$ cat src/rtl/biu_arbiter.sv
// Shares one BIU slave port between data (m0) and ifetch (m1) masters; s_req rises 1 cycle after an IDLE request.
// One outstanding transfer; masters hold req until ack/err, losers wait; watchdog forces err on a silent slave.
package biu_pkg;
  typedef enum logic [1:0] {
    BIU_BYTE = 2'd0,
    BIU_HALF = 2'd1,
    BIU_WORD = 2'd2
  } biu_size_t;
endpackage

module biu_arbiter
  import biu_pkg::*;
#(
  parameter int XLEN         = 32,
  parameter int STARVE_LIMIT = 4,
  parameter int TIMEOUT      = 255
) (
  input  logic            clk,
  input  logic            rstn,
  input  logic            m0_req,
  input  logic [XLEN-1:0] m0_adr,
  input  logic [XLEN-1:0] m0_d,
  input  logic            m0_we,
  input  biu_size_t       m0_size,
  output logic [XLEN-1:0] m0_q,
  output logic            m0_ack,
  output logic            m0_err,
  input  logic            m1_req,
  input  logic [XLEN-1:0] m1_adr,
  input  logic [XLEN-1:0] m1_d,
  input  logic            m1_we,
  input  biu_size_t       m1_size,
  output logic [XLEN-1:0] m1_q,
  output logic            m1_ack,
  output logic            m1_err,
  output logic            s_req,
  output logic [XLEN-1:0] s_adr,
  output logic [XLEN-1:0] s_d,
  output logic            s_we,
  output biu_size_t       s_size,
  input  logic [XLEN-1:0] s_q,
  input  logic            s_ack,
  input  logic            s_err,
  output logic            busy,
  output logic [1:0]      grant
);
  localparam int SW = (STARVE_LIMIT > 0) ? $clog2(STARVE_LIMIT + 1) : 1;
  localparam int TW = (TIMEOUT > 0) ? $clog2(TIMEOUT + 1) : 1;
  localparam logic [SW-1:0] STARVE_MAX = SW'(STARVE_LIMIT);
  localparam logic [TW-1:0] WD_MAX     = TW'(TIMEOUT);
  localparam logic [0:0]    S_IDLE     = 1'b0;
  localparam logic [0:0]    S_BUSY     = 1'b1;

  logic [0:0]      state_q, state_d;
  logic [1:0]      grant_q, grant_d;
  logic [SW-1:0]   starve_q, starve_d;
  logic [TW-1:0]   wd_q, wd_d;
  logic [XLEN-1:0] adr_q, adr_d;
  logic [XLEN-1:0] dat_q, dat_d;
  logic            we_q, we_d;
  biu_size_t       size_q, size_d;
  logic            starve_hit, pick1, wd_fire, done;

  always_comb begin
    // Counter saturates at the limit, so equality is the ">= limit" test.
    starve_hit = (STARVE_LIMIT != 0) && (starve_q == STARVE_MAX);
    pick1      = m1_req & (~m0_req | starve_hit);
    wd_fire    = (TIMEOUT != 0) && (state_q == S_BUSY) && (wd_q == WD_MAX) && !s_ack && !s_err;
    done       = s_ack | s_err | wd_fire;

    state_d  = state_q;
    grant_d  = grant_q;
    starve_d = starve_q;
    wd_d     = wd_q;
    adr_d    = adr_q;
    dat_d    = dat_q;
    we_d     = we_q;
    size_d   = size_q;

    case (state_q)
      S_IDLE: begin
        if (m0_req | m1_req) begin
          state_d = S_BUSY;
          wd_d    = '0;
          grant_d = pick1 ? 2'b10 : 2'b01;
          adr_d   = pick1 ? m1_adr  : m0_adr;
          dat_d   = pick1 ? m1_d    : m0_d;
          we_d    = pick1 ? m1_we   : m0_we;
          size_d  = pick1 ? m1_size : m0_size;
          if (pick1) begin
            starve_d = '0;
          end else if (m1_req && (starve_q != STARVE_MAX)) begin
            starve_d = starve_q + SW'(1);
          end
        end
      end
      default: begin
        wd_d = wd_q + TW'(1);
        if (done) begin
          state_d = S_IDLE;
          grant_d = 2'b00;
          we_d    = 1'b0;
        end
      end
    endcase
  end

  always_ff @(posedge clk or negedge rstn) begin
    if (!rstn) begin
      state_q  <= S_IDLE;
      grant_q  <= 2'b00;
      starve_q <= '0;
      wd_q     <= '0;
      adr_q    <= '0;
      dat_q    <= '0;
      we_q     <= 1'b0;
      size_q   <= BIU_BYTE;
    end else begin
      state_q  <= state_d;
      grant_q  <= grant_d;
      starve_q <= starve_d;
      wd_q     <= wd_d;
      adr_q    <= adr_d;
      dat_q    <= dat_d;
      we_q     <= we_d;
      size_q   <= size_d;
    end
  end

  assign s_req  = (state_q == S_BUSY);
  assign busy   = s_req;
  assign grant  = grant_q;
  assign s_adr  = adr_q;
  assign s_d    = dat_q;
  assign s_we   = we_q;
  assign s_size = size_q;

  // grant is zero in IDLE, so late or stray slave responses never reach a master.
  assign m0_q   = grant_q[0] ? s_q : '0;
  assign m1_q   = grant_q[1] ? s_q : '0;
  assign m0_ack = s_ack & grant_q[0];
  assign m1_ack = s_ack & grant_q[1];
  assign m0_err = (s_err | wd_fire) & grant_q[0];
  assign m1_err = (s_err | wd_fire) & grant_q[1];
endmodule

$ cat config.mk
export PLATFORM = asap7
export DESIGN_NAME = biu_arbiter
export DESIGN_NICKNAME = d
export VERILOG_FILES = /design/src/rtl/biu_arbiter.sv
export SDC_FILE = /design/constraint.sdc
export NUM_CORES = 1
export LEC_CHECK = 0
export ABC_CLOCK_PERIOD_IN_PS = 230
export CORE_ASPECT_RATIO = 0.8
export CORE_MARGIN = 1
export CORE_UTILIZATION = 55
export CORNER = BC
export CTS_CLUSTER_DIAMETER = 15
export DETAILED_ROUTE_END_ITERATION = 7
export DONT_BUFFER_PORTS = 1
export GPL_ROUTABILITY_DRIVEN = 0
export PLACE_DENSITY = 0.72
export RECOVER_POWER = 25
export SLEW_MARGIN = 10
export SYNTH_ARGS = -nofsm -noshare
export SYNTH_HDL_FRONTEND = slang
export SYNTH_SLANG_ARGS = --single-unit
export TNS_END_PERCENT = 10
$ cat constraint.sdc
# times in ps, capacitances in fF
create_clock -name clk -period 230 [get_ports clk]
set_input_delay 34.5 -clock clk [delete_from_list [all_inputs] [get_ports clk]]
set_output_delay 34.5 -clock clk [all_outputs]
set_load 5 [all_outputs]
## After elaboration in Yosys (flattened, before gate mapping)

Index checks and enable logic that the tools add are counted.

- Logic and storage cells: 57
- Flip-flop bits (word level): 81

- Muxes and demuxes: 20
- Bitwise operators: 12
- Add/sub/neg operators: 2
- Reduce and logical (&&, ||, !) cells: 11
- Equal/unequal tests: 4

Operators with widths:

| operator | count |
|---|---|
| 32-bit two-way mux | 4 |
| 8-bit two-way mux | 2 |
| 2-bit two-way mux | 5 |
| 8-bit by 1-bit adder with 8-bit output (second input constant) | 1 |
| 8-bit == test (second input constant) | 1 |
| 1-bit two-way mux | 7 |
| 3-bit two-way mux | 2 |
| 1-bit bitwise AND | 5 |
| 1-bit OR | 5 |
| 1-bit logical AND | 4 |
| 2-bit AND reduction | 2 |
| 2-bit nonzero test | 2 |
| 3-bit by 1-bit adder with 3-bit output (second input constant) | 1 |
| 3-bit == test (second input constant) | 1 |
| 3-bit != test (second input constant) | 1 |
| 3-bit AND reduction | 1 |
| 1-bit zero test | 2 |
| 2-bit by 1-bit != test with 1-bit output (second input constant) | 1 |
| 1-bit inverter | 2 |

## Longest topological paths before layout

Gate-level depths: netlist (run 1).

- Word-level depth: 7
- Gate-level depth with buffers: 7
- Mapped depth without buffers: 4

## Least setup slack after synthesis (run 1)

No wires, ideal clock.

- Path kind: register -> register
- Start: register starve_q[1]
- End: register dat_q[24] (netlist: s_d[24])
- Setup slack: 42.5 ps
- Buffers on the path: 3
- Cell stages (with the launch flop): 8
- Arrival time: 172.7 ps
- Data required time: 215.2 ps
- Path through: DFFASRHQNx1 AND2x2 AO32x1 BUFx6f BUFx12f BUFx12f NOR2x2 OA31x2

- Word-level cells in the longest chain between the ends: 4

RTL lines:

| what | line | source |
|---|---|---|
| from (decl) | 56 | `logic [SW-1:0] starve_q, starve_d;` |
| from (signal assigned) | 121 | `starve_q <= starve_d;` |
| 3-bit == test | 66 | `starve_hit = (STARVE_LIMIT != 0) && (starve_q == STARVE_MAX);` |
| 1-bit OR | 67 | `pick1 = m1_req & (~m0_req \| starve_hit);` |
| 1-bit bitwise AND | 67 |  |
| 32-bit two-way mux | 87 | `dat_d = pick1 ? m1_d : m0_d;` |
| to (signal assigned) | 124 | `dat_q <= dat_d;` |
| to (decl) | 59 | `logic [XLEN-1:0] dat_q, dat_d;` |

Every way passes these cells.
A chain may end at the register's enable or synchronous reset.

## Final worst setup path (run 1)

- Start: register wd_q[1]
- End: output m0_err

- Word-level cells in the longest chain between the ends: 6

RTL lines:

| what | line | source |
|---|---|---|
| from (decl) | 57 | `logic [TW-1:0] wd_q, wd_d;` |
| from (signal assigned) | 122 | `wd_q <= wd_d;` |
| 8-bit == test | 68 | `wd_fire = (TIMEOUT != 0) && (state_q == S_BUSY) && (wd_q == WD_MAX) && !s_ack && !s_err;` |
| 1-bit logical AND (3 in series) | 68 |  |
| 1-bit OR | 143 | `assign m0_err = (s_err \| wd_fire) & grant_q[0];` |
| 1-bit bitwise AND | 143 |  |
| to (decl) | 27 | `output logic m0_err,` |

Every way passes these cells.

==> results of run 1 <==
-- worst min-delay path by stage --
| stage | slack, ps | endpoint | from |
|---|---|---|---|
| after floorplan | 18 | busy | rstn |
| after global placement | 19 | s_adr[3] | rstn |
| after detailed placement | 19 | s_adr[3] | rstn |
| after CTS | 0.007 | s_d[11] | m1_d[11] |
| after global routing | 0.3 | s_d[29] | m0_d[29] |
| final | 3 | s_d[17] | m0_d[17] |
-- cell type report --
class | instances | area, µm²
fillers | 761 | 52.6
multi-input cells | 389 | 44.0
flip-flops and latches | 81 | 30.7
repair buffers | 154 | 11.9
inverters | 151 | 6.62
tie cells | 81 | 3.54
well taps | 82 | 2.39
clock buffers | 13 | 1.74
clock inverters | 1 | 0.0875
-- power groups by stage --
stage                     clock, W  sequential (W)  combinational, W
after floorplan                  0        0.000852           0.00113
after global placement           0        0.000864           0.00117
after detailed placement         0        0.000866           0.00118
after CTS                 0.000374        0.000855           0.00128
after global routing      0.000390        0.000866           0.00136
final                     0.000369        0.000856           0.00131
-- registers in the layout (all words and copies together) (netlist names) --
name	cells
s_adr	32
starve_q	3
grant	2
s_we	1
s_size	2
busy	1
s_d	32
wd_q	8
-- per-layer routing --
layer / up-vias / share of wire (%) / routed length [µm] / global-route usage [%]
M7: - / 0 / 0 / 0
M6: 0 / 0 / 0 / 0
M5: 0 / 10 / 202 / 6.17
M4: 230 / 17 / 323 / 7.29
M3: 544 / 43 / 848 / 19.4
M2: 3134 / 30 / 579 / 20.9
M1: 2307 / - / - / -
-- cells by family after synthesis --
group / synth area share [%]
AOI/OAI and AO/OA: 19.3
xor gates and xnor gates: 0.562
buffers and inverters: 12.7
DFF: 35.9
other: 0.0511
and+or+nand+nor: 31.5
-- per-stage QoR --
stage	setup WS, ps	area (µm²)
after global placement	39.2	89.6
after floorplan	42.5	89.1
after global routing	2.19	101
after detailed placement	34.4	89.6
final	11.1	101
after CTS	7.60	98.3
-- critical path, stage by stage, from the launching register on --
cell	delay, ps
DFFASRHQNx1	53
OR5x1	40
NOR2x1	11
AOI21x1	11
NOR2x1	21
-- cell usage in the layout (no fill, tap or decap), types with 2 or more instances in the layout --
| cell type | count |
|---|---|
| OR5x1 | 2 |
| OA31x2 | 66 |
| AO21x1 | 8 |
| AOI21x1 | 2 |
| BUFx8 | 2 |
| BUFx4 | 9 |
| BUFx3 | 17 |
| BUFx12 | 2 |
| AND2x2 | 135 |
| OAI21x1 | 2 |
| BUFx2 | 131 |
| AND5x1 | 2 |
| OR2x2 | 3 |
| XOR2x2 | 2 |
| OA21x2 | 2 |
| TIEHIx1 | 81 |
| NOR2x1 | 63 |
| BUFx6f | 6 |
| OR3x1 | 4 |
| NOR2x2 | 10 |
| NAND2x1 | 72 |
| OA211x2 | 3 |
| DFFASRHQNx1 | 81 |
| INVx1 | 150 |
| AND3x1 | 8 |
-- what timing repair did --
action / 4_1_cts / 5_1_grt
setup buffers: 0 / 1
endpoints found under the hold margin: 144 / 36
hold buffers: 93 / 38
endpoints found under the setup margin: 0 / 2
==> flow_summary.toml, run 1 <==
[run_status]
outcome = "finished, final reports clean"

[timing]
max_freq_ghz = 4.57
rsz0062_at_grt = "false"
relSlewSlack_pct = 4.35
tightest_slew_ps = 306
setup_viol = 0
hold_slack_ps = 2.81
post-route-period-util_pct = 95.2
slew_viol_final = 0
skew_ps = 2.99
tns_ps = 0
hold_viol_final = 0
period_needed_ps = 219

[drt]
drtPass1Iterations = 4
wl_mm = 1.95
drt.antenna.violating_nets = 0
wl_per_cell_um = 2.05
detail_route.vias_per_cell = 6.53
vias = 6215
drc = 0
drtIter0Drc = 101

[power]
internal-power_w = 0.00144
p_leak_nw = 51.2
netSwitchingFraction_pct = 43.1
ir_worst_vdd_uv = 8340
power_frac_clock_pct = 14.6
comb_power_share_pct = 51.6
sequentialPowerShare_pct = 33.8
powerDensity_nw_per_um2 = 25100
p_switching_w = 0.00109
finalPower_w = 0.00253

[min_path]
holdPathStages = 3
hp-class = "in2reg"

[logic_synthesis]
synth_largest_type_area_fraction_pct = 35.9
ys.flop_type = "DFFASRHQNx1"
ys_seq_elements = 81
synth_common_cells = "INVx1, AND2x2, DFFASRHQNx1"
synth_top_area_cell = "DFFASRHQNx1"
syn_inst = 660
synth_area_per_cell_um2 = 0.130
seq_area_frac_synth_pct = 35.9
synthTopCellsByArea = "DFFASRHQNx1, OA31x2, AND2x2, INVx1, NAND2x1"
yosys_warnings = 1
synth.most_common_cell = "INVx1"
synth_cell_types = 28
async_flop_share_pct = 100
synth_area_um2 = 85.6

[finish]
fin_util_pct = 65.7
final_cell_count_no_fill = 952
drive_gt1_share_pct = 45.3
synthToLayoutAreaGrowth_pct = 18.1
layout.nets = 1039
n_antenna_cell = 0

[clock_network]
cts_max_level = 3
clock_latency_ps = 48
clock_sinks = 81
clk_pin_slew_ps = 17
cts_made_buffers = 9
cts_root_buf = "BUFx4"
cts_tree = "done"
clk_path_buf_depth = 2

[global_routing]
grt_pass1_vias = 5865
grt_overflow = 0
grt_use_total_pct = 10.7
grt_first_pass_wirelength_mm = 2.89
grt_max_degree = 82

[placement]
place_inst = 806
port_buffers = 0
dpl.hpwl_mm = 1.47

[critical_path]
startpoint = "wd_q[1]"
rr_endpoint = "s_d[18]"
crit_required_ps = 196
cp.arrival_ps = 184
worstSetupPathType = "reg2out"
crit_fanout = 5
cp-end-kind = "output pin"
reg2reg_depth = 7
r2r_slack_ps = 17
crit_path_start_kind = "register"
crit_path_end = "m0_err"
r2r_start = "starve_q[2]"

[floorplan]
dieWidth_um = 15.9
initial_utilization_pct = 55.7
die-area_um2 = 210
io_pins = 311
placementRows = 41
die_h_um = 13.2
core_um2 = 154

[run]
drv_cap = 0
Power figures use the tool's default switching activity.
==> inputs of run 2 (changes only) <==
--- a/config.mk
+++ b/config.mk
@@ -6,17 +6,18 @@
 export NUM_CORES = 1
 export LEC_CHECK = 0
 export ABC_CLOCK_PERIOD_IN_PS = 230
+export CELL_PAD_IN_SITES_DETAIL_PLACEMENT = 1
+export CELL_PAD_IN_SITES_GLOBAL_PLACEMENT = 1
 export CORE_ASPECT_RATIO = 0.8
 export CORE_MARGIN = 1
-export CORE_UTILIZATION = 55
+export CORE_UTILIZATION = 48
 export CORNER = BC
 export CTS_CLUSTER_DIAMETER = 15
 export DETAILED_ROUTE_END_ITERATION = 7
 export DONT_BUFFER_PORTS = 1
 export GPL_ROUTABILITY_DRIVEN = 0
-export PLACE_DENSITY = 0.72
+export PLACE_DENSITY = 0.82
 export RECOVER_POWER = 25
-export SLEW_MARGIN = 10
 export SYNTH_ARGS = -nofsm -noshare
 export SYNTH_HDL_FRONTEND = slang
 export SYNTH_SLANG_ARGS = --single-unit
==> flow_summary.toml, run 2 (same netlist as run 1, synthesis figures left out) <==
[critical_path]
cp.arrival_ps = 262
crit_fanout = 49
slowest_stage = "DFFASRHQNx1"
cpPeakStageDelay_ps = 52
worstSetupPathType = "reg2reg"
crit_path_start_kind = "register"
cp-end-kind = "register"
crit_required_ps = 265
cp_cell_sequence = "AND2x2 -> AO32x2 -> BUFx10 -> NOR2x1 -> OA31x2 -> BUFx2"

[global_routing]
grt_max_degree = 82
grt_overflow = 0
grt_first_pass_wirelength_mm = 3.44
grt_use_total_pct = 11.6
grt_pass1_vias = 6275

[timing]
post-route-period-util_pct = 98.8
setup_viol = 0
rsz0062_at_grt = "true"
slew_viol_final = 0
skew_ps = 3.61
max_freq_ghz = 4.40
hold_viol_final = 0
relSlewSlack_pct = 13.2
period_needed_ps = 227
tightest_slew_ps = 278

[floorplan]
die-area_um2 = 236
io_pins = 311
core_um2 = 172
dieWidth_um = 16.9
placementRows = 43
initial_utilization_pct = 49.6
die_h_um = 13.9

[power]
p_leak_nw = 50.5
powerDensity_nw_per_um2 = 25300
finalPower_w = 0.00254
ir_worst_vdd_uv = 10000

[drt]
wl_per_cell_um = 2.44
drc = 0
wl_mm = 2.31
vias = 6326
drt.antenna.violating_nets = 0
detail_route.vias_per_cell = 6.69
drtPass1Iterations = 3
drtIter0Drc = 103

[finish]
final_common_cell = "INVx1"
regArea_um2 = 30.7
drive_gt1_share_pct = 44.7
synthToLayoutAreaGrowth_pct = 17.1
final_cell_mix = "INVx1, AND2x2, BUFx2, DFFASRHQNx1, TIEHIx1"
multi_input_area_um2 = 44.0
layout.nets = 1027
n_antenna_cell = 0
fin_util_pct = 58.1
n_fill_cell = 1309

[clock_network]
cts_tree = "done"
cts_root_buf = "BUFx4"
clk_path_buf_depth = 2
cts_max_level = 3
cts_made_buffers = 9
clock_sinks = 81
clk_pin_slew_ps = 19
clock_latency_ps = 48

[run]
drv_cap = 0

[placement]
dpl.hpwl_mm = 1.61
port_buffers = 0

[min_path]
hp-class = "in2reg"

[run_status]
outcome = "finished, final reports clean"
## run 2: worst max-delay path, delay by kind of cell (launching register included)
family,cells,cell delay (ps)
AND/OR/NAND/NOR,2,36
AO/OA/AOI/OAI,2,63
buffers and inverters,2,44
flip-flops,1,52
## run 2: timing repair
item | in CTS | in global routing
endpoints found under the hold margin | 150 | 9
endpoints found under the setup margin | 0 | 21
setup buffers | 0 | 1
hold buffers | 115 | 9
## run 2: final cells by class
type | count | area share, %
Inverter | 151 | 6.61
Timing Repair Buffer | 142 | 11.1
Clock inverter | 4 | 0.320
Tap cell | 86 | 2.50
Sequential cell | 81 | 30.7
Multi-Input combinational cell | 389 | 44.0
Clock buffer | 12 | 1.30
Tie cell | 81 | 3.54
## run 2: power by group
part           internal (W)  switching [W]  leakage (nW)
Clock              0.000144       0.000196          1.23
Combinational      0.000539       0.000793          39.6
Sequential         0.000720       0.000146          9.64
Total               0.00140        0.00113          50.5
## run 2: metal layers
layer / GRT usage [%] / vias to the layer above / wire length (µm)
M1: - / 2285 / -
M2: 22.7 / 3286 / 722
M6: 0 / 0 / 0
M7: 0 / - / 0
M4: 5.59 / 211 / 295
M5: 5.23 / 0 / 205
M3: 23.3 / 544 / 1080
## run 2: worst paths after layout
check / from / slack, ps / cells past startpoint / endpoint
setup / recovery: starve_q[1] / 3 / 6 / s_adr[25]
hold / removal: m0_adr[12] / 2 / 3 / s_adr[12]
setup reg to reg: starve_q[1] / 3 / 6 / s_adr[25]
hold reg to reg: grant[0] / 42 / 1 / grant[0]
max in group asynchronous: rstn / 122 / 2 / s_d[7]
min in group asynchronous: rstn / 50 / 2 / s_adr[2]
## run 2: per-stage QoR
stage          std cells  TNS [ps]  instance area (µm²)  setup slack (ps)  hold slack, ps
2_1_floorplan        740         0                 89.1              42.5            17.6
3_3_place_gp         805         0                 89.3              25.4            20.4
3_5_place_dp         805         0                 89.3              20.6            21.4
4_1_cts              936         0                 99.5              2.66          0.0942
5_1_grt              946     -4.67                  100             -2.35           0.209
6_report             946         0                  100              2.72            2.36
==> inputs of run 3 (changes only) <==
--- a/config.mk
+++ b/config.mk
@@ -10,13 +10,14 @@
 export CELL_PAD_IN_SITES_GLOBAL_PLACEMENT = 1
 export CORE_ASPECT_RATIO = 0.8
 export CORE_MARGIN = 1
-export CORE_UTILIZATION = 48
+export CORE_UTILIZATION = 49
 export CORNER = BC
+export CTS_BUF_LIST = BUFx8_ASAP7_75t_R
 export CTS_CLUSTER_DIAMETER = 15
 export DETAILED_ROUTE_END_ITERATION = 7
 export DONT_BUFFER_PORTS = 1
 export GPL_ROUTABILITY_DRIVEN = 0
-export PLACE_DENSITY = 0.82
+export PLACE_DENSITY = 0.83
 export RECOVER_POWER = 25
 export SYNTH_ARGS = -nofsm -noshare
 export SYNTH_HDL_FRONTEND = slang
==> flow_summary.toml, run 3 (same netlist as run 1, synthesis figures left out) <==
[run_status]
outcome = "finished, final reports clean"

[timing]
skew_ps = 3.28
tns_ps = 0
tightest_slew_ps = 313
period_needed_ps = 215
hold_viol_final = 0
post-route-period-util_pct = 93.5
setup_ws_ps = 15.0
setup_viol = 0
relSlewSlack_pct = 2.22
slew_viol_final = 0
max_freq_ghz = 4.65
rsz0062_at_grt = "false"

[drt]
drtPass1Iterations = 3
wl_mm = 1.96
vias = 5615
drtIter0Drc = 91
drt.antenna.violating_nets = 0
drc = 0
detail_route.vias_per_cell = 6.81
wl_per_cell_um = 2.38

[floorplan]
placementRows = 43
die_h_um = 13.8
dieWidth_um = 16.8
die-area_um2 = 232
io_pins = 311
core_um2 = 171
initial_utilization_pct = 50.0

[clock_network]
cts_max_level = 3
clock_latency_ps = 42
cts_tree = "done"
clk_path_buf_depth = 2
clock_sinks = 81
cts_root_buf = "BUFx8"
cts_made_buffers = 9
clk_pin_slew_ps = 14

[global_routing]
grt_overflow = 0
grt_use_total_pct = 10.1
grt_first_pass_wirelength_mm = 3.02
grt_max_degree = 82
grt_pass1_vias = 5748

[critical_path]
crit_path_start_kind = "register"
crit_required_ps = 257
cp.arrival_ps = 242
crit_fanout = 66
worstSetupPathType = "reg2reg"
cp-end-kind = "register"

[power]
finalPower_w = 0.00245
sequentialPowerShare_pct = 35.2
powerDensity_nw_per_um2 = 26600
comb_power_share_pct = 48.9
internal-power_w = 0.00136
p_switching_w = 0.00109
netSwitchingFraction_pct = 44.4
p_leak_nw = 45.7
ir_worst_vdd_uv = 8590
power_frac_clock_pct = 15.9

[placement]
post-place-ws_ps = 23.2
dpl.hpwl_mm = 1.57
port_buffers = 0

[finish]
layout.nets = 905
n_antenna_cell = 0
final_common_cell = "INVx1"
fin_util_pct = 53.8
drive_gt1_share_pct = 35.2
synthToLayoutAreaGrowth_pct = 7.55
final_cell_mix = "INVx1, AND2x2, DFFASRHQNx1, TIEHIx1, NAND2x1"

[min_path]
hp-class = "in2reg"

[run]
drv_cap = 0
==> run 3: changes by cell type in the layout (fill, tap and decap cells not counted) <==
cell    previous run  this run
BUFx24             0         1
BUFx3             10         7
INVx2              1         2
BUFx6f             7         9
BUFx2            126         3
BUFx8              0         9
BUFx10             1         0
INVx1            150       152
BUFx12             1         0
BUFx4              9         0
==> run 3: metal layers <==
| layer | track usage (%) | vias to the layer above | wire, µm | share of wire [%] |
|---|---|---|---|---|
| M6 | 0 | 0 | 0 | 0 |
| M3 | 18.7 | 480 | 864 | 44 |
| M1 | - | 2041 | - | - |
| M4 | 4.81 | 218 | 235 | 12 |
| M5 | 5.82 | 0 | 206 | 11 |
| M7 | 0 | - | 0 | 0 |
| M2 | 20.9 | 2876 | 652 | 33 |
==> run 3: power groups by stage <==
stage          Clock (W)  Combinational (W)  Sequential (W)
6_report        0.000389            0.00120        0.000862
5_1_grt         0.000411            0.00124        0.000872
4_1_cts         0.000395            0.00119        0.000863
3_5_place_dp           0            0.00118        0.000872
3_3_place_gp           0            0.00116        0.000869
2_1_floorplan          0            0.00113        0.000852
==> run 3: timing repair <==
item,4_1_cts,5_1_grt
hold buffers,2,1
setup buffers,0,1
endpoints found under the hold margin,82,4
setup endpoints to repair,0,5
==> run 3: worst max-delay path, cell delays in order, from the launching register on <==
cell and delay [ps]:
DFFASRHQNx1 44, AND2x2 18, AO32x2 32, BUFx24 23, NOR2x1 21, OA31x2 24
==> run 3: path summary, 6_finish.rpt <==
| check | from | to | slack (ps) | cells past startpoint |
|---|---|---|---|---|
| max in group asynchronous | rstn | wd_q[4] | 102 | 2 |
| min in group asynchronous | rstn | s_adr[31] | 47 | 2 |
| min reg2reg | grant[0] | grant[0] | 43 | 1 |
| min | m0_we | s_we | 5 | 3 |
| max | starve_q[1] | s_adr[20] | 15 | 5 |
| max reg2reg | starve_q[1] | s_adr[20] | 15 | 5 |
==> run 3: stage by stage <==
stage | hold slack [ps] | std cells | area (µm²)
finish | 5.28 | 824 | 92.0
global route | 4.10 | 824 | 92.0
CTS | 3.01 | 822 | 92.0
detailed placement | 22.4 | 804 | 89.7
global placement | 21.1 | 804 | 89.7
floorplan | 17.6 | 740 | 89.1
==> run 3: layout make-up <==
cell class,count,area (µm²)
tie cells,81,3.54
clock inverters,7,0.467
multi-input cells,389,44.0
fillers,1189,79.1
repair buffers,20,2.58
inverters,151,6.62
well taps,86,2.51
clock buffers,9,1.57
flip-flops and latches,81,30.7
